Note: the PDK is modified. The flow below ran on ASAP7 with modified .lib files, in which the cells' delays, pin capacitances and power were randomly rescaled. The results are therefore not those of the original ASAP7. The other PDK files (.lef, .gds, wire RC) are unchanged.

**src/rtl/mac_vec.sv**
```systemverilog
// Multi-lane signed multiply-accumulate engine: LANES products per beat are summed into a
// wide accumulator over a configured beat count, then rounded, scaled and presented on a
// valid/ready port.
module mac_vec #(
    parameter int DW    = 16,
    parameter int LANES = 4,
    parameter int ACC_W = 40,
    parameter int LEN_W = 8
) (
    input  logic                  clk,
    input  logic                  rst_n,
    input  logic                  cfg_en,
    input  logic [LEN_W-1:0]      cfg_len,
    input  logic [5:0]            cfg_shift,
    input  logic                  cfg_sat,
    input  logic                  in_valid,
    output logic                  in_ready,
    input  logic [LANES*DW-1:0]   in_a,
    input  logic [LANES*DW-1:0]   in_b,
    output logic                  out_valid,
    input  logic                  out_ready,
    output logic [DW-1:0]         out_data,
    output logic [ACC_W-1:0]      out_acc,
    output logic                  busy
);

    typedef enum logic [1:0] {IDLE, RUN, FLUSH, HOLD} state_t;

    localparam logic signed [ACC_W:0] SAT_MAX = {{(ACC_W+2-DW){1'b0}}, {(DW-1){1'b1}}};
    localparam logic signed [ACC_W:0] SAT_MIN = {{(ACC_W+2-DW){1'b1}}, {(DW-1){1'b0}}};

    state_t state, state_nxt;
    logic                    cfg_done;
    logic [LEN_W-1:0]        len_q;
    logic [5:0]              shift_q;
    logic                    sat_q;
    logic [LEN_W:0]          cnt, cnt_nxt, len_eff;
    logic [1:0]              fcnt, fcnt_nxt;
    logic                    accept, capture, release_out;
    logic signed [DW-1:0]    a_l [LANES];
    logic signed [DW-1:0]    b_l [LANES];
    logic signed [2*DW-1:0]  prod [LANES];
    logic                    prod_vld;
    logic signed [ACC_W-1:0] acc, lane_sum;
    logic signed [ACC_W:0]   acc_ext, rnd_add, rnd_val;
    logic [DW-1:0]           res_data;

    assign in_ready = cfg_done && (state == IDLE || state == RUN);
    assign accept   = in_valid && in_ready;
    assign busy     = (state != IDLE);
    assign len_eff  = (len_q == '0) ? {1'b1, {LEN_W{1'b0}}} : {1'b0, len_q};

    always_comb begin
        for (int i = 0; i < LANES; i++) begin
            a_l[i] = in_a[i*DW +: DW];
            b_l[i] = in_b[i*DW +: DW];
        end
    end

    always_comb begin
        lane_sum = '0;
        for (int i = 0; i < LANES; i++)
            lane_sum = lane_sum + {{(ACC_W-2*DW){prod[i][2*DW-1]}}, prod[i]};
    end

    // Round half up, then shift; one extra bit keeps the rounding add from wrapping.
    always_comb begin
        acc_ext = {acc[ACC_W-1], acc};
        rnd_add = '0;
        if (shift_q != 6'd0)
            rnd_add = {{ACC_W{1'b0}}, 1'b1} << (shift_q - 6'd1);
        rnd_val = (acc_ext + rnd_add) >>> shift_q;
        if (sat_q && rnd_val > SAT_MAX)
            res_data = SAT_MAX[DW-1:0];
        else if (sat_q && rnd_val < SAT_MIN)
            res_data = SAT_MIN[DW-1:0];
        else
            res_data = rnd_val[DW-1:0];
    end

    // FLUSH lets both pipeline stages settle; the output stage captures on the exit edge.
    always_comb begin
        state_nxt   = state;
        cnt_nxt     = cnt;
        fcnt_nxt    = fcnt;
        capture     = 1'b0;
        release_out = 1'b0;
        case (state)
            IDLE: begin
                if (accept) begin
                    cnt_nxt   = {{LEN_W{1'b0}}, 1'b1};
                    fcnt_nxt  = 2'd0;
                    state_nxt = (len_eff == {{LEN_W{1'b0}}, 1'b1}) ? FLUSH : RUN;
                end
            end
            RUN: begin
                if (accept) begin
                    cnt_nxt  = cnt + 1'b1;
                    fcnt_nxt = 2'd0;
                    if (cnt == len_eff - 1'b1)
                        state_nxt = FLUSH;
                end
            end
            FLUSH: begin
                fcnt_nxt = fcnt + 2'd1;
                if (fcnt == 2'd2) begin
                    capture   = 1'b1;
                    state_nxt = HOLD;
                end
            end
            HOLD: begin
                if (out_ready) begin
                    release_out = 1'b1;
                    cnt_nxt     = '0;
                    state_nxt   = IDLE;
                end
            end
            default: state_nxt = IDLE;
        endcase
    end

    always_ff @(posedge clk or negedge rst_n) begin
        if (!rst_n) begin
            prod_vld <= 1'b0;
            for (int i = 0; i < LANES; i++)
                prod[i] <= '0;
        end else begin
            prod_vld <= accept;
            if (accept)
                for (int i = 0; i < LANES; i++)
                    prod[i] <= (2*DW)'(a_l[i]) * (2*DW)'(b_l[i]);
        end
    end

    always_ff @(posedge clk or negedge rst_n) begin
        if (!rst_n) begin
            state     <= IDLE;
            cnt       <= '0;
            fcnt      <= '0;
            cfg_done  <= 1'b0;
            len_q     <= '0;
            shift_q   <= '0;
            sat_q     <= 1'b0;
            acc       <= '0;
            out_valid <= 1'b0;
            out_data  <= '0;
            out_acc   <= '0;
        end else begin
            state <= state_nxt;
            cnt   <= cnt_nxt;
            fcnt  <= fcnt_nxt;
            if (state == IDLE && cfg_en) begin
                len_q    <= cfg_len;
                shift_q  <= cfg_shift;
                sat_q    <= cfg_sat;
                cfg_done <= 1'b1;
            end
            if (release_out)
                acc <= '0;
            else if (prod_vld)
                acc <= acc + lane_sum;
            if (capture) begin
                out_valid <= 1'b1;
                out_data  <= res_data;
                out_acc   <= acc;
            end else if (release_out) begin
                out_valid <= 1'b0;
            end
        end
    end

endmodule

```
**config.mk**
```make
export PLATFORM = asap7
export DESIGN_NAME = mac_vec
export DESIGN_NICKNAME = d
export VERILOG_FILES = /design/src/rtl/mac_vec.sv
export SDC_FILE = /design/constraint.sdc
export NUM_CORES = 2
export LEC_CHECK = 0
export ABC_CLOCK_PERIOD_IN_PS = 1480
export BC_NLDM_LIB_FILES = /design/modified/asap7sc7p5t_AO_RVT_FF_nldm_211120.lib /design/modified/asap7sc7p5t_INVBUF_RVT_FF_nldm_220122.lib /design/modified/asap7sc7p5t_OA_RVT_FF_nldm_211120.lib /design/modified/asap7sc7p5t_SIMPLE_RVT_FF_nldm_211120.lib /design/modified/asap7sc7p5t_SEQ_RVT_FF_nldm_220123.lib
export BUFFER_PORTS_ARGS = -buffer_cell BUFx2_ASAP7_75t_R
export CORE_UTILIZATION = 59
export CORNER = BC
export DETAILED_ROUTE_END_ITERATION = 8
export PLACE_DENSITY = 0.78
export SKIP_CTS_REPAIR_TIMING = 1
export SKIP_LAST_GASP = 1
export SYNTH_ARGS = -nofsm -noshare
export SYNTH_HDL_FRONTEND = slang
export SYNTH_SLANG_ARGS = --single-unit
```
**constraint.sdc**
```tcl
# times in ps, capacitances in fF
create_clock -name clk -period 1480 [get_ports clk]
set_input_delay 296 -clock clk [delete_from_list [all_inputs] [get_ports clk]]
set_output_delay 296 -clock clk [all_outputs]
set_load 1 [all_outputs]
```
**asap7_excerpts/config.mk**
```make
# Some lines of asap7/config.mk
# A value set with ?= is a default, which the design's own settings replace.
export DONT_USE_CELLS          = *x1p*_ASAP7* *xp*_ASAP7*
export DONT_USE_CELLS          += SDF* ICG*
export PLACE_DENSITY ?= 0.60
export MIN_ROUTING_LAYER       ?= M2
export MIN_CLK_ROUTING_LAYER   ?= M4
export MAX_ROUTING_LAYER       ?= M7
```
**asap7_excerpts/tech.lef**
```lef
# Some lines of asap7/lef/asap7_tech_1x_201209.lef
LAYER M1
  TYPE ROUTING ;
  DIRECTION VERTICAL ;
  PITCH 0.036 ;
  WIDTH 0.018 ;
END M1
LAYER M2
  TYPE ROUTING ;
  DIRECTION HORIZONTAL ;
  WIDTH 0.018 ;
  PITCH 0.045 0.036 ;
END M2
LAYER M3
  TYPE ROUTING ;
  DIRECTION VERTICAL ;
  PITCH 0.036 ;
  WIDTH 0.018 ;
END M3
LAYER M4
  TYPE ROUTING ;
  DIRECTION HORIZONTAL ;
  PITCH 0.048 ;
  WIDTH 0.024 ;
END M4
LAYER M5
  TYPE ROUTING ;
  DIRECTION VERTICAL ;
  PITCH 0.048 ;
  WIDTH 0.024 ;
END M5
LAYER M6
  TYPE ROUTING ;
  DIRECTION HORIZONTAL ;
  PITCH 0.064 ;
  WIDTH 0.032 ;
END M6
LAYER M7
  TYPE ROUTING ;
  DIRECTION VERTICAL ;
  PITCH 0.064 ;
  WIDTH 0.032 ;
  TYPE ROUTING ;
  DIRECTION VERTICAL ;
END M7
# Some lines of asap7/lef/asap7sc7p5t_28_R_1x_220121a.lef
SITE asap7sc7p5t
  CLASS CORE ;
  SIZE 0.054 BY 0.270 ;
END asap7sc7p5t
```
**asap7_excerpts/setRC.tcl**
```tcl
# Some lines of asap7/setRC.tcl
# Resistance in kohm and capacitance in fF, per um of wire. Final timing uses extracted values instead.
set_layer_rc -layer M2 -resistance 4.62311E-02 -capacitance 1.84542E-01
set_layer_rc -layer M3 -resistance 3.63251E-02 -capacitance 1.53955E-01
set_layer_rc -layer M4 -resistance 2.03083E-02 -capacitance 1.89434E-01
set_layer_rc -layer M5 -resistance 1.93005E-02 -capacitance 1.71593E-01
set_layer_rc -layer M6 -resistance 1.18619E-02 -capacitance 1.76146E-01
set_layer_rc -layer M7 -resistance 1.25311E-02 -capacitance 1.47030E-01
set_wire_rc -signal -resistance 3.23151E-02 -capacitance 1.73323E-01
set_wire_rc -clock -resistance 5.13971E-02 -capacitance 1.44549E-01
```
**asap7_excerpts/modified/cells.lib**
```liberty
/* modified .lib (not the original values) */
/* Excerpt of the modified library that the flow read. It holds, for a selection of cell families,
   the type with the most total area after synthesis. It also covers part of the worst setup path
   after synthesis. Delay tables are given for some arcs of that path, cut to the rows and columns
   near its slews and loads. Of an arc's conditions, only those that set its delay on the path are
   kept. Further tables are examples, with their first few index points only. Units and nominal
   conditions, the same in each file, are given once. Everything else is left out. */
/* /design/modified/asap7sc7p5t_AO_RVT_FF_nldm_211120.lib (modified) */
library (asap7sc7p5t_AO_RVT_FF_nldm_211120) {
  delay_model : table_lookup;
  capacitive_load_unit (1,ff);
  leakage_power_unit : "1pW";
  time_unit : "1ps";
  voltage_unit : "1V";
  nom_voltage : 0.77;
  lu_table_template (delay_template_7x7_x1) {
    variable_1 : input_net_transition;
    variable_2 : total_output_net_capacitance;
  }
  cell (AO21x1_ASAP7_75t_R) {
    area : 0.08748;
    leakage_power () {
      value : 60.6912;
    }
    pin (Y) {
      direction : output;
      function : "(A1 * A2) + (B)";
    }
    pin (A1) {
      direction : input;
      capacitance : 0.539407;
      rise_capacitance : 0.539407;
      fall_capacitance : 0.532089;
    }
    pin (A2) {
      direction : input;
      capacitance : 0.551731;
      rise_capacitance : 0.551731;
      fall_capacitance : 0.551581;
    }
    pin (B) {
      direction : input;
      capacitance : 0.551983;
      rise_capacitance : 0.545332;
      fall_capacitance : 0.551983;
    }
  }
  cell (AO221x1_ASAP7_75t_R) {
    area : 0.1458;
    pin (Y) {
      direction : output;
      function : "(A1 * A2) + (B1 * B2) + (C)";
      timing () {
        related_pin : "B2";
        timing_sense : positive_unate;
        timing_type : combinational;
        when : "(A1 * !A2 * B1 * !C)";
        cell_fall (delay_template_7x7_x1) {
          index_1 ("5, 10, 20, 40");
          index_2 ("0.72, 1.44, 2.88");
          values ( \
            "32.7196, 37.0127, 44.1182", \
            "34.7403, 39.0386, 46.1546", \
            "39.6573, 43.9324, 51.0233", \
            "47.7496, 52.0896, 59.3164" \
          );
        }
      }
    }
    pin (A1) {
      direction : input;
      capacitance : 0.456226;
      rise_capacitance : 0.449686;
      fall_capacitance : 0.456226;
    }
    pin (A2) {
      direction : input;
      capacitance : 0.426484;
      rise_capacitance : 0.42401;
      fall_capacitance : 0.426484;
    }
    pin (B1) {
      direction : input;
      capacitance : 0.496278;
      rise_capacitance : 0.496266;
      fall_capacitance : 0.496278;
    }
    pin (B2) {
      direction : input;
      capacitance : 0.4677;
      rise_capacitance : 0.4677;
      fall_capacitance : 0.463285;
    }
    pin (C) {
      direction : input;
      capacitance : 0.464938;
      rise_capacitance : 0.458219;
      fall_capacitance : 0.464938;
    }
  }
}
/* /design/modified/asap7sc7p5t_INVBUF_RVT_FF_nldm_220122.lib (modified) */
library (asap7sc7p5t_INVBUF_RVT_FF_nldm_211120) {
  lu_table_template (delay_template_7x7_x1) {
    variable_1 : input_net_transition;
    variable_2 : total_output_net_capacitance;
  }
  cell (BUFx2_ASAP7_75t_R) {
    area : 0.0729;
    leakage_power () {
      value : 113.942;
    }
    pin (Y) {
      direction : output;
      function : "A";
      timing () {
        related_pin : "A";
        timing_sense : positive_unate;
        timing_type : combinational;
        cell_fall (delay_template_7x7_x1) {
          index_1 ("5, 10, 20, 40");
          index_2 ("5.76, 11.52");
          values ( \
            "26.801, 36.3809", \
            "29.0232, 38.6003", \
            "33.3523, 42.8711", \
            "40.2703, 49.9142" \
          );
        }
      }
    }
    pin (A) {
      direction : input;
      capacitance : 0.577042;
      rise_capacitance : 0.577042;
      fall_capacitance : 0.576706;
    }
  }
  cell (INVx1_ASAP7_75t_R) {
    area : 0.04374;
    leakage_power () {
      value : 41.4226;
    }
    pin (Y) {
      direction : output;
      function : "!A";
      timing () {
        related_pin : "A";
        timing_sense : negative_unate;
        timing_type : combinational;
        cell_rise (delay_template_7x7_x1) {
          index_1 ("20, 40, 80");
          index_2 ("1.44, 2.88, 5.76");
          values ( \
            "14.2122, 19.7714, 29.1238", \
            "18.925, 26.3721, 37.6486", \
            "25.5719, 35.499, 50.6801" \
          );
        }
      }
    }
    pin (A) {
      direction : input;
      capacitance : 0.758925;
      rise_capacitance : 0.758883;
      fall_capacitance : 0.758925;
    }
  }
}
/* /design/modified/asap7sc7p5t_OA_RVT_FF_nldm_211120.lib (modified) */
library (asap7sc7p5t_OA_RVT_FF_nldm_211120) {
  lu_table_template (delay_template_7x7_x1) {
    variable_1 : input_net_transition;
    variable_2 : total_output_net_capacitance;
  }
  cell (OA211x2_ASAP7_75t_R) {
    area : 0.11664;
    pin (Y) {
      direction : output;
      function : "(A1 * B * C) + (A2 * B * C)";
      timing () {
        related_pin : "B";
        timing_sense : positive_unate;
        timing_type : combinational;
        when : "(A1 * A2 * C)";
        cell_fall (delay_template_7x7_x1) {
          index_1 ("10, 20, 40");
          index_2 ("1.44, 2.88, 5.76");
          values ( \
            "51.5935, 57.0572, 65.766", \
            "57.5362, 63.0076, 71.7199", \
            "70.7604, 76.1704, 84.8722" \
          );
        }
      }
    }
    pin (A1) {
      direction : input;
      capacitance : 0.541166;
      rise_capacitance : 0.536639;
      fall_capacitance : 0.541166;
    }
    pin (A2) {
      direction : input;
      capacitance : 0.570419;
      rise_capacitance : 0.570067;
      fall_capacitance : 0.570419;
    }
    pin (B) {
      direction : input;
      capacitance : 0.437017;
      rise_capacitance : 0.437017;
      fall_capacitance : 0.430291;
    }
    pin (C) {
      direction : input;
      capacitance : 0.447261;
      rise_capacitance : 0.447261;
      fall_capacitance : 0.439142;
    }
  }
  cell (OA21x2_ASAP7_75t_R) {
    area : 0.10206;
    leakage_power () {
      value : 147.991;
    }
    pin (Y) {
      direction : output;
      function : "(A1 * B) + (A2 * B)";
    }
    pin (A1) {
      direction : input;
      capacitance : 0.618357;
      rise_capacitance : 0.61012;
      fall_capacitance : 0.618357;
    }
    pin (A2) {
      direction : input;
      capacitance : 0.64849;
      rise_capacitance : 0.64849;
      fall_capacitance : 0.648421;
    }
    pin (B) {
      direction : input;
      capacitance : 0.636321;
      rise_capacitance : 0.636321;
      fall_capacitance : 0.629252;
    }
  }
}
/* /design/modified/asap7sc7p5t_SIMPLE_RVT_FF_nldm_211120.lib (modified) */
library (asap7sc7p5t_SIMPLE_RVT_FF_nldm_250407) {
  lu_table_template (delay_template_7x7) {
    variable_1 : input_net_transition;
    variable_2 : total_output_net_capacitance;
  }
  power_lut_template (power_template_7x7) {
    variable_1 : input_transition_time;
    variable_2 : total_output_net_capacitance;
  }
  cell (AND2x2_ASAP7_75t_R) {
    area : 0.08748;
    cell_leakage_power : 100.528;
    leakage_power () {
      value : 100.528;
    }
    pin (Y) {
      direction : output;
      function : "(A * B)";
      timing () {
        related_pin : "A";
        timing_sense : positive_unate;
        timing_type : combinational;
        cell_fall (delay_template_7x7) {
          index_1 ("10, 20, 40");
          index_2 ("1.44, 2.88");
          values ( \
            "28.8571, 32.8057", \
            "34.6775, 38.6279", \
            "43.8928, 48.0175" \
          );
        }
      }
      internal_power () {
        related_pin : "B";
        rise_power (power_template_7x7) {
          index_1 ("5, 10");
          index_2 ("1.44, 2.88, 5.76");
          values ( \
            "0.398457, 0.411763, 0.42457", \
            "0.392432, 0.404063, 0.418166" \
          );
        }
      }
    }
    pin (A) {
      direction : input;
      capacitance : 0.627735;
      rise_capacitance : 0.627735;
      fall_capacitance : 0.615202;
    }
    pin (B) {
      direction : input;
      capacitance : 0.640482;
      rise_capacitance : 0.639514;
      fall_capacitance : 0.640482;
    }
  }
  cell (FAx1_ASAP7_75t_R) {
    area : 0.20412;
    cell_leakage_power : 117.798;
    leakage_power () {
      value : 117.798;
    }
    pin (CON) {
      direction : output;
      function : "(!A * !B) + (!A * !CI) + (!B * !CI)";
      internal_power () {
        related_pin : "CI";
        rise_power (power_template_7x7) {
          index_1 ("5, 10, 20");
          index_2 ("0.72, 1.44, 2.88");
          values ( \
            "0.400295, 0.403052, 0.405083", \
            "0.394404, 0.398727, 0.402461", \
            "0.385135, 0.391441, 0.397557" \
          );
        }
      }
    }
    pin (SN) {
      direction : output;
      function : "(A * B * !CI) + (A * !B * CI) + (!A * B * CI) + (!A * !B * !CI)";
    }
    pin (A) {
      direction : input;
      capacitance : 1.96155;
      rise_capacitance : 1.96155;
      fall_capacitance : 1.95974;
    }
    pin (B) {
      direction : input;
      capacitance : 2.1523;
      rise_capacitance : 2.14916;
      fall_capacitance : 2.1523;
    }
    pin (CI) {
      direction : input;
      capacitance : 1.58524;
      rise_capacitance : 1.58308;
      fall_capacitance : 1.58524;
    }
  }
  cell (MAJx2_ASAP7_75t_R) {
    area : 0.13122;
    pin (Y) {
      direction : output;
      function : "(A * B) + (A * C) + (B * C)";
      timing () {
        related_pin : "C";
        timing_sense : positive_unate;
        timing_type : combinational;
        when : "(!A * B)";
        cell_fall (delay_template_7x7) {
          index_1 ("5, 10, 20, 40");
          index_2 ("1.44, 2.88");
          values ( \
            "20.8422, 23.5655", \
            "22.291, 25.0118", \
            "24.9044, 27.6194", \
            "29.1202, 31.9075" \
          );
        }
      }
    }
    pin (A) {
      direction : input;
      capacitance : 0.633685;
      rise_capacitance : 0.633685;
      fall_capacitance : 0.633392;
    }
    pin (B) {
      direction : input;
      capacitance : 1.20067;
      rise_capacitance : 1.19006;
      fall_capacitance : 1.20067;
    }
    pin (C) {
      direction : input;
      capacitance : 1.03398;
      rise_capacitance : 1.03153;
      fall_capacitance : 1.03398;
    }
  }
  cell (NAND2x1_ASAP7_75t_R) {
    area : 0.08748;
    cell_leakage_power : 66.4507;
    leakage_power () {
      value : 66.4507;
    }
    pin (Y) {
      direction : output;
      function : "(!A) + (!B)";
      timing () {
        related_pin : "A";
        timing_sense : negative_unate;
        timing_type : combinational;
        cell_rise (delay_template_7x7) {
          index_1 ("5, 10, 20");
          index_2 ("0.72, 1.44");
          values ( \
            "8.06514, 10.1475", \
            "9.76974, 11.8645", \
            "12.7861, 15.2785" \
          );
        }
      }
    }
    pin (A) {
      direction : input;
      capacitance : 1.01424;
      rise_capacitance : 1.01424;
      fall_capacitance : 0.982591;
    }
    pin (B) {
      direction : input;
      capacitance : 1.01572;
      rise_capacitance : 1.0142;
      fall_capacitance : 1.01572;
    }
  }
  cell (NOR2x1_ASAP7_75t_R) {
    area : 0.08748;
    cell_leakage_power : 34.4047;
    leakage_power () {
      value : 34.4047;
    }
    pin (Y) {
      direction : output;
      function : "(!A * !B)";
      timing () {
        related_pin : "A";
        timing_sense : negative_unate;
        timing_type : combinational;
        cell_fall (delay_template_7x7) {
          index_1 ("40, 80");
          index_2 ("1.44, 2.88, 5.76");
          values ( \
            "20.5786, 26.6529, 36.5603", \
            "26.747, 34.7667, 47.7653" \
          );
        }
      }
    }
    pin (A) {
      direction : input;
      capacitance : 1.19838;
      rise_capacitance : 1.15803;
      fall_capacitance : 1.19838;
    }
    pin (B) {
      direction : input;
      capacitance : 1.21461;
      rise_capacitance : 1.21461;
      fall_capacitance : 1.21245;
    }
  }
  cell (OR2x2_ASAP7_75t_R) {
    area : 0.08748;
    cell_leakage_power : 104.663;
    leakage_power () {
      value : 104.663;
    }
    pin (Y) {
      direction : output;
      function : "(A) + (B)";
    }
    pin (A) {
      direction : input;
      capacitance : 0.614307;
      rise_capacitance : 0.600817;
      fall_capacitance : 0.614307;
    }
    pin (B) {
      direction : input;
      capacitance : 0.612085;
      rise_capacitance : 0.612085;
      fall_capacitance : 0.611474;
    }
  }
  cell (OR3x1_ASAP7_75t_R) {
    area : 0.08748;
    pin (Y) {
      direction : output;
      function : "(A) + (B) + (C)";
      timing () {
        related_pin : "B";
        timing_sense : positive_unate;
        timing_type : combinational;
        cell_fall (delay_template_7x7) {
          index_1 ("10, 20");
          index_2 ("1.44, 2.88");
          values ( \
            "34.0206, 40.3577", \
            "37.2954, 43.6461" \
          );
        }
      }
    }
    pin (A) {
      direction : input;
      capacitance : 0.699454;
      rise_capacitance : 0.699454;
      fall_capacitance : 0.69814;
    }
    pin (B) {
      direction : input;
      capacitance : 0.65611;
      rise_capacitance : 0.643562;
      fall_capacitance : 0.65611;
    }
    pin (C) {
      direction : input;
      capacitance : 0.691507;
      rise_capacitance : 0.677484;
      fall_capacitance : 0.691507;
    }
  }
  cell (TIEHIx1_ASAP7_75t_R) {
    area : 0.04374;
    cell_leakage_power : 0.700525;
    leakage_power () {
      value : 0.700525;
    }
    pin (H) {
      direction : output;
      function : "1";
    }
  }
  cell (XNOR2x2_ASAP7_75t_R) {
    area : 0.16038;
    cell_leakage_power : 169.802;
    leakage_power () {
      value : 169.802;
    }
    pin (Y) {
      direction : output;
      function : "(A * B) + (!A * !B)";
      timing () {
        related_pin : "A";
        timing_sense : non_unate;
        timing_type : combinational;
        cell_rise (delay_template_7x7) {
          index_1 ("5, 10, 20, 40");
          index_2 ("1.44, 2.88");
          values ( \
            "24.8824, 27.6032", \
            "26.2688, 28.9962", \
            "28.6955, 31.4194", \
            "32.1877, 34.9112" \
          );
        }
      }
    }
    pin (A) {
      direction : input;
      capacitance : 1.20129;
      rise_capacitance : 1.19417;
      fall_capacitance : 1.20129;
    }
    pin (B) {
      direction : input;
      capacitance : 1.12592;
      rise_capacitance : 1.12592;
      fall_capacitance : 1.01922;
    }
  }
}
/* /design/modified/asap7sc7p5t_SEQ_RVT_FF_nldm_220123.lib (modified) */
library (asap7sc7p5t_SEQ_RVT_FF_nldm_220123) {
  lu_table_template (delay_template_7x7) {
    variable_1 : input_net_transition;
    variable_2 : total_output_net_capacitance;
  }
  power_lut_template (passive_power_template_7x1) {
    variable_1 : input_transition_time;
  }
  cell (DFFASRHQNx1_ASAP7_75t_R) {
    area : 0.37908;
    leakage_power () {
      value : 228.805;
    }
    pin (QN) {
      direction : output;
      function : "IQN";
      timing () {
        related_pin : "CLK";
        timing_sense : non_unate;
        timing_type : rising_edge;
        cell_rise (delay_template_7x7) {
          index_1 ("5, 10, 20");
          index_2 ("0.72, 1.44, 2.88");
          values ( \
            "44.7021, 48.9757, 56.0295", \
            "46.5354, 50.8212, 57.8784", \
            "49.8118, 54.0981, 61.1547" \
          );
        }
      }
    }
    pin (CLK) {
      direction : input;
      capacitance : 0.457868;
      rise_capacitance : 0.457868;
      fall_capacitance : 0.457692;
      internal_power () {
        when : "(!D * !RESETN * !SETN * !QN)";
        rise_power (passive_power_template_7x1) {
          index_1 ("5, 10");
          values ( \
            "0.250875, 0.247245" \
          );
        }
      }
    }
    pin (D) {
      direction : input;
      capacitance : 0.56732;
      rise_capacitance : 0.56732;
      fall_capacitance : 0.564665;
    }
    pin (RESETN) {
      direction : input;
      capacitance : 0.730647;
      rise_capacitance : 0.730647;
      fall_capacitance : 0.728276;
    }
    pin (SETN) {
      direction : input;
      capacitance : 1.05966;
      rise_capacitance : 1.05752;
      fall_capacitance : 1.05966;
    }
    ff (IQN,IQNN) {
      clear : "!SETN";
      clocked_on : "CLK";
      next_state : "!D";
      preset : "!RESETN";
    }
  }
}
```
# results with the modified .lib
* Cells and area after synthesis, for the excerpt's cell types
Instances and area:
- FAx1 | count 1028, total area 209.835 µm²
- AND2x2 | count 1116, total area 97.628 µm²
- DFFASRHQNx1 | count 255, total area 96.665 µm²
- INVx1 | count 1964, total area 85.905 µm²
- XNOR2x2 | count 471, total area 75.539 µm²
- OA21x2 | count 310, total area 31.639 µm²
- BUFx2 | count 405, total area 29.524 µm²
- NOR2x1 | count 277, total area 24.232 µm²
- NAND2x1 | count 273, total area 23.882 µm²
- AO21x1 | count 254, total area 22.220 µm²
- OR2x2 | count 225, total area 19.683 µm²
- MAJx2 | count 149, total area 19.552 µm²
- OA211x2 | count 117, total area 13.647 µm²
- OR3x1 | count 151, total area 13.209 µm²
- AO221x1 | count 39, total area 5.686 µm²
- TIEHIx1 | count 1, total area 0.044 µm²
- types not in the excerpt (34) | count 956, total area 126.977 µm²
- total | count 7991, total area 895.868 µm²

* Slew, load and delay along the worst setup path after synthesis
No wires, ideal clock.
Launch: path type input to register, arrival at the input port 296.0 ps
Arc by arc:
- BUFx2 | arc A->Y, edges fall->fall, input slew 0.0 ps, fanout 9, load capacitance 6.79 fF, cell delay 26.3 ps
- BUFx2 | arc A->Y, edges fall->fall, input slew 27.3 ps, fanout 10, load capacitance 6.20 fF, cell delay 36.6 ps
- AND2x2 | arc A->Y, edges fall->fall, input slew 25.9 ps, fanout 1, load capacitance 2.15 fF, cell delay 39.4 ps
- FAx1 | arc B->SN, edges fall->fall, input slew 16.5 ps, fanout 5, load capacitance 3.15 fF, cell delay 63.9 ps
- INVx1 | arc A->Y, edges fall->rise, input slew 53.9 ps, fanout 3, load capacitance 2.51 fF, cell delay 27.4 ps
- XNOR2x2 | arc A->Y, edges rise->rise, input slew 33.8 ps, fanout 2, load capacitance 1.80 fF, cell delay 31.8 ps
- AND3x1 | arc A->Y, edges rise->rise, input slew 12.5 ps, fanout 2, load capacitance 3.31 fF, cell delay 45.8 ps
- NOR2x1 | arc A->Y, edges rise->fall, input slew 41.9 ps, fanout 1, load capacitance 1.96 fF, cell delay 23.1 ps
- FAx1 | arc A->CON, edges fall->rise, input slew 26.2 ps, fanout 6, load capacitance 4.57 fF, cell delay 42.2 ps
- FAx1 | arc CON->SN, edges rise->fall, input slew 72.9 ps, fanout 1, load capacitance 0.76 fF, cell delay 18.1 ps
- INVx1 | arc A->Y, edges fall->rise, input slew 26.9 ps, fanout 1, load capacitance 1.96 fF, cell delay 18.1 ps
- FAx1 | arc A->SN, edges rise->fall, input slew 22.5 ps, fanout 1, load capacitance 0.76 fF, cell delay 33.7 ps
- (+12 left out)
- OA211x2 | arc C->Y, edges fall->fall, input slew 13.5 ps, fanout 1, load capacitance 0.46 fF, cell delay 52.9 ps
- AO221x1 | arc B2->Y, edges fall->fall, input slew 16.7 ps, fanout 3, load capacitance 2.07 fF, cell delay 45.4 ps
- OA211x2 | arc C->Y, edges fall->fall, input slew 26.5 ps, fanout 1, load capacitance 0.66 fF, cell delay 62.0 ps
- OR3x1 | arc B->Y, edges fall->fall, input slew 18.8 ps, fanout 2, load capacitance 2.24 fF, cell delay 40.4 ps
- MAJx2 | arc C->Y, edges fall->fall, input slew 23.8 ps, fanout 1, load capacitance 1.03 fF, cell delay 24.9 ps
- MAJx2 | arc C->Y, edges fall->fall, input slew 9.8 ps, fanout 3, load capacitance 2.39 fF, cell delay 24.0 ps
- AO221x1 | arc B1->Y, edges fall->fall, input slew 12.8 ps, fanout 1, load capacitance 0.43 fF, cell delay 33.3 ps
- OA211x2 | arc B->Y, edges fall->fall, input slew 14.1 ps, fanout 2, load capacitance 2.24 fF, cell delay 57.0 ps
- MAJx2 | arc C->Y, edges fall->fall, input slew 25.8 ps, fanout 1, load capacitance 1.03 fF, cell delay 25.3 ps
- MAJx2 | arc C->Y, edges fall->fall, input slew 9.6 ps, fanout 1, load capacitance 1.20 fF, cell delay 21.7 ps
- XNOR2x2 | arc A->Y, edges fall->rise, input slew 10.3 ps, fanout 1, load capacitance 0.55 fF, cell delay 24.7 ps
- AO21x1 | arc A2->Y, edges rise->rise, input slew 7.6 ps, fanout 1, load capacitance 0.57 fF, cell delay 21.1 ps
End of the path: arrival time 1537.9 ps, data required time 1461.7 ps, slack -76.3 ps

# results with the modified .lib
==> flow_summary.toml <==
[synthesis]
ys_warn_count = 1
synth_top_flop_cell = "DFFASRHQNx1_ASAP7_75t_R"
syn-instance-count = 7991
synth.largest_area_cell = "FAx1_ASAP7_75t_R"
netlist.area_leader.share_pct = 23.42
synth_top_cells_by_count = "1964 x INVx1_ASAP7_75t_R, 1116 x AND2x2_ASAP7_75t_R, 1028 x FAx1_ASAP7_75t_R"
synth.area.top_cells = "FAx1_ASAP7_75t_R 23%, AND2x2_ASAP7_75t_R 11%, DFFASRHQNx1_ASAP7_75t_R 11%"
ys_seq_area_share_pct = 10.79
synth.cell_area_sq_um = 895.9
synth_register_bits = 255
synth.lib_cells_used.distinct = 50
yosysMostFrequentCell = "INVx1_ASAP7_75t_R"
syn_area_per_cell_sq_um = 0.1121
async_reset_ff_share_pct = 100.0

[critical_path]
cp_common_cell = "FAx1_ASAP7_75t_R"
critical_path_class = "input port to register"
critical_path_depth = 29
critPathTopFamily = "compound AO/OA/AOI/OAI gates"
cp.required_ps = 1553
worst_setup_path_end_kind = "register"
rr_endpoint = "out_data[0]$_DFFE_PN0P_"
timing.critical_path.buf_inv = 5
r2r_slack_ps = 271
ff2ff_path_depth = 18
kind_of_launch_point_of_the_worst_setup_path = "input port"
worstPathArrival_ps = 1497
cpPeakStageDelay_ps = 96
cp_max_fo = 13
worst_r2r_startpoint = "shift_q[4]$_DFFE_PN0P_"
cp_slowest_cell = "OA221x2_ASAP7_75t_R"

[cts]
cts.reportedPaths.clkPinSlew_ps = 19
tritoncts = "built"
numCtsBuffers = 16
cts_max_level = 1
clock-root-buffer = "BUFx8_ASAP7_75t_R"
clock_latency_ps = 100
numClockSinks = 255
ctsLongestPathBuffers = 3

[drt]
detailedRoute.firstPassIterationCount = 5
m4_wire_length_mm = 2.593
m2Wirelength_mm = 6.099
route.antenna.remaining_nets = 0
m3_wirelength_mm = 10.21
initial_drt_markers = 1777
routed_wire_length_per_instance_microns = 2.265
via_per_inst = 7.473
drc = 0
vias = 63853
routed_wl_mm = 19.35

[layout]
layout_area_overhead_pct = 2.707
insertedDiodeCount = 0
combined_area_of_the_multi_input_logic_cells_sq_um = 682.4
register_area_sq_um = 96.67
layout-drive-gt1-share_pct = 37.65
final-instance-count-excl-fill = 8544
finalNetCount = 9349
number_of_filler_instances_in_the_final_layout = 7873
finish.instance_area_sq_um = 920.1

[sta]
fmax_mhz = 702.3
finalWorstPathRequiredPeriod_ps = 1424
worstMarginPinSlew_ps = 252.9
worst_slew_margin_rel_pct = 20.98
hold_viol = 0
timing.final.setup_violations = 0
grt_setup_unrepaired = "no"
timing.clock.skew_ps = 12.81
maxSlewViolCount = 0
whs_ps = 54.18
min_period_over_period_pct = 96.21

[die]
num_rows = 144
die_width_microns = 40.97
floorplan.core_area_sq_um = 1514
ports_placed_on_the_boundary = 207
die_area_sq_um = 1678
floorplan.initialDensity_pct = 59.18
die_height_microns = 40.97

[placed_design]
place.detailed.hpwl_mm = 16.07
detailed_place.area_sq_um = 913.2
routabilityCongestion = 0.6336
portBuffers = 206
post-place-cells = 8515

[status]
result_of_the_run = "complete, no violations"

[global_routing]
grt_overflow_total = 0
grt_first_pass_wirelength_mm = 31.01
first_global_vias = 60484
groute.usage.overall_pct = 14.07
grt_start_max_net_pins = 125

[min_path]
min-delay-start = "prod[52]$_DFFE_PN0P_"
hold_path_class = "register to register"
hold-path-cell-count = 1
hold-path-endpoint = "prod[52]$_DFFE_PN0P_"

[job]
total_of_max_cap_violations = 0
## sequential cells by signal, summed over array words and instances (netlist names), 2 cells and up
name,cells
cnt,9
shift_q,6
len_q,8
prod,128
out_acc,40
fcnt,2
acc,40
state,2
out_data,16
## through the flow
stage	util [%]	worst slack (ps)	TNS, ps
global route	60.78	23.99	0
detailed placement	60.33	-28.77	-57.17
floorplan	-	-12.69	-12.69
CTS	60.76	63.03	0
finish	60.78	56.03	0
global placement	60.33	-19.39	-24.10
## worst max path at each step
stage	startpoint	end	slack, ps
2_1_floorplan	in_b[19]	prod[94]$_DFFE_PN0P_	-13
3_3_place_gp	in_b[17]	prod[94]$_DFFE_PN0P_	-19
3_5_place_dp	in_b[17]	prod[94]$_DFFE_PN0P_	-29
4_1_cts	in_b[17]	prod[94]$_DFFE_PN0P_	63
5_1_grt	in_b[17]	prod[94]$_DFFE_PN0P_	24
6_report	in_b[17]	prod[94]$_DFFE_PN0P_	56
## per-layer routing
metal | GRT usage [%] | part of all wire [%]
M7 | 0 | 0
M6 | 0 | 0.026
M5 | 1.853 | 2.3
M4 | 2.740 | 13
M3 | 30.65 | 53
M2 | 33.00 | 32
## layout by cell type (no fill, tap or decap), types with 115 or more instances in the layout
cell type | synthesis | layout
AND2x2_ASAP7_75t_R | 1116 | 1110
AND3x1_ASAP7_75t_R | 180 | 178
AO21x1_ASAP7_75t_R | 254 | 254
BUFx2_ASAP7_75t_R | 405 | 205
BUFx3_ASAP7_75t_R | 6 | 115
DFFASRHQNx1_ASAP7_75t_R | 255 | 255
FAx1_ASAP7_75t_R | 1028 | 1028
INVx1_ASAP7_75t_R | 1964 | 1961
MAJx2_ASAP7_75t_R | 149 | 149
NAND2x1_ASAP7_75t_R | 273 | 272
NOR2x1_ASAP7_75t_R | 277 | 276
OA211x2_ASAP7_75t_R | 117 | 117
OA21x2_ASAP7_75t_R | 310 | 310
OR2x2_ASAP7_75t_R | 225 | 225
OR3x1_ASAP7_75t_R | 151 | 150
TIEHIx1_ASAP7_75t_R | 1 | 255
XNOR2x2_ASAP7_75t_R | 471 | 471
XOR2x2_ASAP7_75t_R | 215 | 215
## cell families (layout without fill, tap and decap cells)
logic type / Yosys count / in the layout / share of synthesized area [%]
simple gates: 2395 / 2395 / 23.96
buf+inv: 2387 / 2325 / 13.10
fa+ha+maj: 1177 / 1177 / 25.61
compound gates: 1090 / 1090 / 14.26
xor+xnor: 686 / 686 / 12.28
flops: 255 / 255 / 10.79
other cells: 1 / 255 / 0.004882
## cell type report
class / instances / area share (%)
tap: 361 / 1.144
tie: 255 / 1.212
timing repair buffer: 330 / 2.895
multi-input combinational: 5348 / 74.17
inverter: 1967 / 9.362
sequential: 255 / 10.51
clock inverter: 10 / 0.1505
clock buffer: 18 / 0.5641
Power is not shown: default switching activity piles up to over one toggle a cycle in this logic, so the estimate is an artifact.
